<file path="src/rtl/booth_mult_seq.sv">
// Sequential radix-4 Booth multiplier: one digit per RUN cycle, done pulses ITER+1 edges after start.
// start is ignored while busy; defining BOOTH_EARLY_TERM_EN ends a run once every remaining digit is zero.
module booth_mult_seq #(
  parameter int WIDTH = 8
) (
  input  logic                 clk,
  input  logic                 reset,
  input  logic                 start,
  input  logic                 sgn,
  input  logic [WIDTH-1:0]     a_in,
  input  logic [WIDTH-1:0]     b_in,
  output logic                 busy,
  output logic                 done,
  output logic [2*WIDTH-1:0]   p_out
);

  localparam int XW = WIDTH + 2;
  localparam int RW = 2 * XW;
  localparam int CW = $clog2(WIDTH / 2 + 2);

  typedef enum logic [1:0] {IDLE, RUN, DONE} state_t;

  state_t             state, state_nxt;
  logic [XW-1:0]      mcand, acc, mq;
  logic               xm1, sgn_q;
  logic [CW-1:0]      cnt, last_idx;
  logic [2:0]         trip;
  logic               neg, two, zero, last, finish, accept;
  logic [XW-1:0]      addend, acc_sum;
  logic [RW-1:0]      r_shift;
  logic [2*WIDTH-1:0] p_sel;

  assign accept   = start && ((state == IDLE) || (state == DONE));
  assign busy     = (state == RUN);
  assign done     = (state == DONE);
  assign last_idx = sgn_q ? CW'(WIDTH / 2 - 1) : CW'(WIDTH / 2);
  assign last     = (cnt == last_idx);

  // Booth recode of {x[2i+1], x[2i], x[2i-1]}; negation is invert plus carry-in
  always_comb begin
    trip    = {mq[1], mq[0], xm1};
    zero    = (trip == 3'b000) || (trip == 3'b111);
    two     = (trip == 3'b011) || (trip == 3'b100);
    neg     = trip[2];
    addend  = zero ? '0 : (two ? {mcand[XW-2:0], 1'b0} : mcand);
    acc_sum = acc + (neg ? ~addend : addend) + {{(XW-1){1'b0}}, neg};
    r_shift = $signed({acc_sum, mq}) >>> 2;
  end

`ifdef BOOTH_EARLY_TERM_EN
  logic [WIDTH:1] diff;
  logic           term;
  logic [CW-1:0]  rem;
  logic [RW-1:0]  r_fin;

  // unconsumed multiplier bits sit in mq[WIDTH+1-2*cnt:0]; uniform bits mean all-zero digits
  always_comb begin
    for (int j = 1; j <= WIDTH; j++)
      diff[j] = (mq[j] ^ mq[j+1]) && (j <= WIDTH - 2 * int'(cnt));
    term   = ~|diff;
    rem    = last_idx - cnt;
    r_fin  = $signed(r_shift) >>> {rem, 1'b0};
    finish = last || term;
    p_sel  = sgn_q ? r_fin[2*WIDTH+1:2] : r_fin[2*WIDTH-1:0];
  end
`else
  always_comb begin
    finish = last;
    p_sel  = sgn_q ? r_shift[2*WIDTH+1:2] : r_shift[2*WIDTH-1:0];
  end
`endif

  always_comb begin
    state_nxt = state;
    case (state)
      IDLE:    if (start) state_nxt = RUN;
      RUN:     if (finish) state_nxt = DONE;
      DONE:    state_nxt = start ? RUN : IDLE;
      default: state_nxt = IDLE;
    endcase
  end

  always_ff @(posedge clk or negedge reset) begin
    if (!reset) state <= IDLE;
    else        state <= state_nxt;
  end

  always_ff @(posedge clk or negedge reset) begin
    if (!reset) begin
      mcand <= '0;
      acc   <= '0;
      mq    <= '0;
      xm1   <= 1'b0;
      cnt   <= '0;
      sgn_q <= 1'b0;
      p_out <= '0;
    end else if (accept) begin
      mcand <= sgn ? {{2{a_in[WIDTH-1]}}, a_in} : {2'b00, a_in};
      mq    <= sgn ? {{2{b_in[WIDTH-1]}}, b_in} : {2'b00, b_in};
      acc   <= '0;
      xm1   <= 1'b0;
      cnt   <= '0;
      sgn_q <= sgn;
    end else if (state == RUN) begin
      {acc, mq} <= r_shift;
      xm1       <= mq[1];
      cnt       <= cnt + CW'(1);
      if (finish) p_out <= p_sel;
    end
  end

endmodule
</file>
<file path="config.mk">
export PLATFORM = ihp-sg13g2
export DESIGN_NAME = booth_mult_seq
export DESIGN_NICKNAME = d
export VERILOG_FILES = /design/src/rtl/booth_mult_seq.sv
export SDC_FILE = /design/constraint.sdc
export NUM_CORES = 1
export LEC_CHECK = 0
export ABC_AREA = 1
export BUFFER_PORTS_ARGS = -buffer_cell sg13g2_buf_2
export CAP_MARGIN = 20
export CORE_MARGIN = 20
export CORE_UTILIZATION = 52
export CTS_CLUSTER_DIAMETER = 40
export DETAILED_ROUTE_END_ITERATION = 10
export PLACE_DENSITY = 0.78
export SYNTH_ARGS = -nofsm -noshare
export SYNTH_HDL_FRONTEND = slang
export SYNTH_SLANG_ARGS = --single-unit
</file>
<file path="constraint.sdc">
create_clock -name clk -period 1.79 [get_ports clk]
set_clock_uncertainty 0.15 [all_clocks]
set_input_delay 0.358 -clock clk [delete_from_list [all_inputs] [get_ports clk]]
set_output_delay 0.358 -clock clk [all_outputs]
set_load 0.05 [all_outputs]
</file>
==> flow_summary.ini, run 1 <==
[global_routing]
grt_first_pass_wirelength_mm = 15.55
gr-total-overflow = 0
grt_max_degree = 9
grt_pass1_vias = 2568
grt_use_total_pct = 7.097
antenna_found_initial = 0

[sta]
fin_crit_sh_pct = 118.0
grt_setup_unrepaired = true
slew_headroom_pct = 86.94
final.setup.worst_slack_ps = -322.1
tightest_slew_ps = 327.6
slew_violations = 0
period_needed_ps = 2112
setup-violations-final = 12
max_freq_ghz = 0.4735
hold_violations = 0
drv_fanout = 0

[worst_setup_path]
r2r_slack_ps = -320
end_kind = flip-flop
crit_type = reg -> reg
reg2regPathDepth = 21
worstPathArrival_ps = 2060
crit_path_max_fanout = 6
worstSetupStartpointType = flip-flop
r2r_start = mq[1]$_DFFE_PN0P_
r2r-end = acc[8]$_DFFE_PN0P_
required_ps = 1740

[floorplanning]
core_area_um2 = 9163
design.die.area_um2 = 18830
well_tap_count = 0
start_util_pct = 53.64
num_rows = 25
num_io_pins = 38
die_width_um = 137.2
chipHeight_um = 137.2

[logic_synthesis]
ys.flop_type = dfrbpq_1
synthSimpleGateAreaFrac_pct = 15.80
synth_compound_area_share_pct = 17.60
yosys_warnings = 1
synth_area_per_cell_um2 = 15.31
post-synth-top-area-cell = dfrbpq_1
synth_area_um2 = 4915
synth_xor_area_share_pct = 5.907
yosysTopAreaCellShare_pct = 49.84
syn_nets = 341
yosysSeqAreaShare_pct = 49.84
synth.area.mux_share_pct = 3.323
synth_comb_area_leader = compound AO/OA/AOI/OAI gates
synth-seq-cells = 50
yosys-top-cells-area = dfrbpq_1 50%, o21ai_1 9.8%, nand2_1 7.2%, inv_1 4.7%, a21oi_1 4.1%
synthDistinctLibCells = 24
netlist_instances = 321

[drt]
drt-initial-drc-count = 139
routed_wl_mm = 9.667
drt-vias-per-instance = 5.705
first_pass_iters = 4
vias = 2510
drtAntennaViolNets = 0
wire_per_inst_um = 21.97
drcViolationCount = 0

[finish]
nets = 455
antenna_cells = 0
syn_to_final_growth_pct = 20.93
drive_gt1_share_pct = 20.45

[clocking]
cts_buffers = 9
cts_tree = done
cts_sinks = 50
clkLatencyLatePin_ps = 230
htreeDepth = 3
ctsLongestPathBuffers = 2
clk_pin_slew_ps = 50
clockRootBuffer = buf_4

[status]
status = finished, violations left
failed_checks = setup timing

[placement]
dp_hpwl_mm = 7.401
port_buffers = 37
pre_cts_slack_ps = -253.3
gp_congestion = 0.5092

[min_path]
hold_start = a_in[6]
min_to = mcand[6]$_DFFE_PN0P_
holdPathStages = 3
hold_path.class = in -> reg

[flow_run]
maxCapViolations = 0
## worst max-delay path, cell delays in order, from the launching register on
cell and delay [ps]:
dfrbpq_2 210, buf_1 80, o21ai_1 90, buf_2 140, nand3_1 150, nand3_1 90
a21oi_2 80, o21ai_1 140, nand2_1 110, nand2_2 50, nand2_2 50, nand2_2 40
nand2_2 50, nand2_2 40, nand2_2 40, nand2_2 50, nand3_1 100, nand2_1 70
nand2_2 60, nand2_1 60, nand2_2 60, o21ai_1 50
## worst max path at each step
stage	from	end	slack, ps	depth (start not counted)
after floorplan	mq[1]$_DFFE_PN0P_	acc[8]$_DFFE_PN0P_	-160	22
after global placement	xm1$_DFFE_PN0P_	p_out[14]$_DFFE_PN0P_	-140	21
after detailed placement	mq[0]$_DFFE_PN0P_	p_out[15]$_DFFE_PN0P_	-250	22
after CTS	mq[1]$_DFFE_PN0P_	p_out[15]$_DFFE_PN0P_	-220	23
after global routing	mq[0]$_DFFE_PN0P_	p_out[15]$_DFFE_PN0P_	-480	26
final	mq[1]$_DFFE_PN0P_	acc[8]$_DFFE_PN0P_	-320	21
## cells in the mapped netlist (2+ instances only)
cell type   n
o21ai_1    53
dfrbpq_1   50
nand2_1    49
inv_1      42
a21oi_1    22
nor2_1     13
a22oi_1    12
nand2_2    12
nand3_1    12
xnor2_1    11
mux2_1      9
xor2_1      9
buf_1       8
nand2b_1    3
nor2b_1     3
a21o_1      2
a21oi_2     2
buf_2       2
buf_8       2
## cell type report
class,instances,area [um2]
repair buffers,115,925.3
clock inverters,6,32.66
flip-flops and latches,50,2455
multi-input cells,215,2145
inverters,44,248.6
fillers,464,3219
clock buffers,10,137.9
## placed cells by master, fill, tap and decap left out
cell / count
buf_1: 69
o21ai_1: 53
inv_1: 47
dfrbpq_1: 47
buf_2: 46
nand2_1: 38
nand2_2: 23
a21oi_1: 21
nor2_1: 13
nand3_1: 12
a22oi_1: 12
xnor2_1: 11
buf_4: 10
xor2_1: 9
mux2_1: 9
a21oi_2: 3
nand2b_1: 3
dfrbpq_2: 3
nor2b_1: 2
inv_2: 2
a21o_1: 2
nor2_2: 1
inv_4: 1
nand3b_1: 1
nor2b_2: 1
and2_1: 1
## stage by stage
| stage | std cells | utilization, % | cell area (um2) | setup TNS (ps) | hold slack, ps |
|---|---|---|---|---|---|
| 6_report | 440 | 64.87 | 5944 | -2781 | 149.0 |
| 5_1_grt | 440 | 64.87 | 5944 | -5066 | 136.1 |
| 4_1_cts | 446 | 64.95 | 5951 | -2145 | 138.8 |
| 3_5_place_dp | 410 | 61.23 | 5610 | -1928 | 139.1 |
| 3_3_place_gp | 410 | 61.23 | 5610 | -968.8 | 133.8 |
| 2_1_floorplan | 321 | - | 4926 | -739.0 | 117.9 |
## metal layers
| metal | global-route usage [%] | wire (um) | share of wire, % |
|---|---|---|---|
| Metal2 | 19.14 | 5394 | 56 |
| Metal3 | 10.38 | 3954 | 41 |
| Metal4 | 0 | 318 | 3.3 |
| Metal5 | 0 | 0 | 0 |
## kinds of logic (layout without fill, tap and decap cells)
logic type,Yosys count,in the layout
DFF,50,50
xor gates and xnor gates,20,20
AOI/OAI and AO/OA,91,91
buffers and inverters,56,175
and+or+nand+nor,95,95
muxes,9,9
## flip-flops by register name, indices dropped and copies added (netlist names)
name,flops
acc,8
cnt,3
mcand,9
mq,10
p_out,16
sgn_q,1
state,2
xm1,1
## timing repair
item / CTS / global route
pin swaps: 8 / 9
setup endpoints to repair: 12 / 18
resized for setup: 8 / 13
setup buffers: 20 / 11
hold buffers: 0 / 0
Power of run 1 is left out: the tool's default activity adds up to more than one toggle a clock period on the data nets, which glitch-free logic cannot reach.
==> run 2, diff against run 1 <==
--- a/config.mk
+++ b/config.mk
@@ -8,11 +8,12 @@
 export ABC_AREA = 1
 export BUFFER_PORTS_ARGS = -buffer_cell sg13g2_buf_2
 export CAP_MARGIN = 20
+export CORE_ASPECT_RATIO = 1.1
 export CORE_MARGIN = 20
-export CORE_UTILIZATION = 52
+export CORE_UTILIZATION = 58
 export CTS_CLUSTER_DIAMETER = 40
 export DETAILED_ROUTE_END_ITERATION = 10
-export PLACE_DENSITY = 0.78
+export PLACE_DENSITY = 0.82
 export SYNTH_ARGS = -nofsm -noshare
 export SYNTH_HDL_FRONTEND = slang
 export SYNTH_SLANG_ARGS = --single-unit
==> constraint.sdc (replaced) <==
create_clock -name clk -period 2.2 [get_ports clk]
set_clock_uncertainty 0.15 [all_clocks]
set_input_delay 0.44 -clock clk [delete_from_list [all_inputs] [get_ports clk]]
set_output_delay 0.44 -clock clk [all_outputs]
set_load 0.05 [all_outputs]
==> run 2 against run 1 <==
The run now ends clean. Clock-buffer cell count down 1. Worst hold slack got worse by 1.8 ps. Non-clock buffer count fell by 37. Sequential cell count did not move. First-iteration DRC count down 7.2%. Cell count decreased by 8.6%.
==> flow_summary.ini, run 2 (same netlist as run 1, synthesis figures left out) <==
[worst_setup_path]
crit_slowest_cell = dfrbpq_2
crit_buf_inv = 1
r2r-end = acc[8]$_DFFE_PN0P_
r2r_start = mq[1]$_DFFE_PN0P_
r2r_slack_ps = 60
reg2regPathDepth = 25
worstPathArrival_ps = 2100
required_ps = 2150
end_kind = flip-flop
cp-startpoint = mq[1]$_DFFE_PN0P_
crit_path_max_fanout = 5
cpMostUsedCell = nand2_2
slowest_delay_ps = 230
crit_type = reg -> reg
worstSetupStartpointType = flip-flop
cp_top_family = simple AND/OR/NAND/NOR gates

[clocking]
cts_sinks = 50
htreeDepth = 3
ctsLongestPathBuffers = 2
clkLatencyLatePin_ps = 230
cts_tree = done
cts_buffers = 9
clockRootBuffer = buf_4
clk_pin_slew_ps = 50

[placement]
dp_hpwl_mm = 7.074
place_area_um2 = 5338
port_buffers = 37
gp_congestion = 0.4960

[finish]
largest_registers = p_out (16), mq (10), mcand (9)
syn_to_final_growth_pct = 14.54
layout_commonest_cell = o21ai_1
final_cell_mix = 53 x o21ai_1, 48 x inv_1, 47 x dfrbpq_1, 42 x nand2_1, 39 x buf_2
nets = 418
drive_gt1_share_pct = 18.91
final_core_util_pct = 71.04
largest_reg_flops = 16
regMostFlops = p_out
antenna_cells = 0
design_area_um2 = 5630

[sta]
grt_setup_unrepaired = true
period_needed_ps = 2143
max_freq_ghz = 0.4667
tightest_slew_ps = 237.1
fin_crit_sh_pct = 97.41
slew_headroom_pct = 90.54
hold_violations = 0
hold_slack_ps = 147.2
drv_fanout = 0
slew_violations = 0
setup-violations-final = 0

[drt]
first_pass_iters = 4
drtAntennaViolNets = 0
drt-vias-per-instance = 5.968
drt-initial-drc-count = 129
drcViolationCount = 0
vias = 2399
routed_wl_mm = 9.102
wire_per_inst_um = 22.64

[floorplanning]
design.die.area_um2 = 17450
num_io_pins = 38
well_tap_count = 0
core_area_um2 = 7925
num_rows = 24
chipHeight_um = 136.6
start_util_pct = 62.02
die_width_um = 127.8

[min_path]
hold_path.class = reg -> reg
min_to = p_out[10]$_DFFE_PN0P_
hold_start = p_out[10]$_DFFE_PN0P_
holdPathStages = 2

[global_routing]
grt_max_degree = 9
grt_use_total_pct = 7.440
gr-total-overflow = 0
grt_first_pass_wirelength_mm = 14.46
antenna_found_initial = 0
grt_pass1_vias = 2391

[status]
status = finished, final reports clean

[flow_run]
maxCapViolations = 0
-- run 2: cell types whose count changed in the layout (fill, tap and decap cells not counted) --
cell | previous run | this run
inv_2 | 2 | 1
a21oi_1 | 21 | 22
nand2_1 | 38 | 42
nor2b_1 | 2 | 3
buf_1 | 69 | 38
buf_2 | 46 | 39
nor2b_2 | 1 | 0
a21oi_2 | 3 | 2
inv_1 | 47 | 48
nand2_2 | 23 | 19
-- run 2: routing by layer --
layer   GRT usage (%)  wire length, um
Metal2          19.40             5052
Metal3          11.21             3714
Metal5              0                0
Metal4         0.2494              335
-- run 2: worst reg2reg max path, stage by stage, from the launching register on --
cell and delay [ps]:
dfrbpq_2 230, inv_4 40, nand3_1 120, nand2_2 90, nand2_1 70, o21ai_1 60
nand2_1 90, nand2_1 60, nand2_1 70, nand2_2 50, nand2_2 60, o21ai_1 130
nand2_1 90, nand2_2 50, nand2_2 50, nand2_2 40, nand2_2 50, nand2_2 40
nand2_2 50, nand2_2 50, nand3_1 100, nand2_1 80, nand2_2 60, nand2_1 50
nand2_1 50, o21ai_1 40
-- run 2: layout make-up --
cell class                 count  area, um2
multi-input combinational    215       2121
clock inverter                 6      32.66
fill                         401       2295
sequential                    50       2455
clock buffer                   9      130.6
timing repair buffer          78      644.1
inverter                      44      246.8
-- run 2: worst max path at each step --
stage / end / cells after the start
after floorplan: acc[8]$_DFFE_PN0P_ / 22
after global placement: p_out[14]$_DFFE_PN0P_ / 21
after detailed placement: acc[8]$_DFFE_PN0P_ / 23
after CTS: acc[8]$_DFFE_PN0P_ / 23
after global routing: acc[8]$_DFFE_PN0P_ / 25
final: acc[8]$_DFFE_PN0P_ / 25
-- run 2: per-stage QoR --
step | setup WS, ps | TNS (ps) | instances
finish | 57.09 | 0 | 402
global route | -119.9 | -391.3 | 402
CTS | 10.22 | 0 | 390
detailed placement | -10.48 | -20.54 | 375
global placement | 122.3 | 0 | 375
floorplan | 228.5 | 0 | 321
-- run 2: what timing repair did --
item | CTS | global route
gates resized for setup | 1 | 11
pin swaps | 0 | 12
setup buffers | 0 | 12
endpoints found under the setup margin | 4 | 7
hold buffers | 0 | 0
Power of run 2 is left out for the same reason.
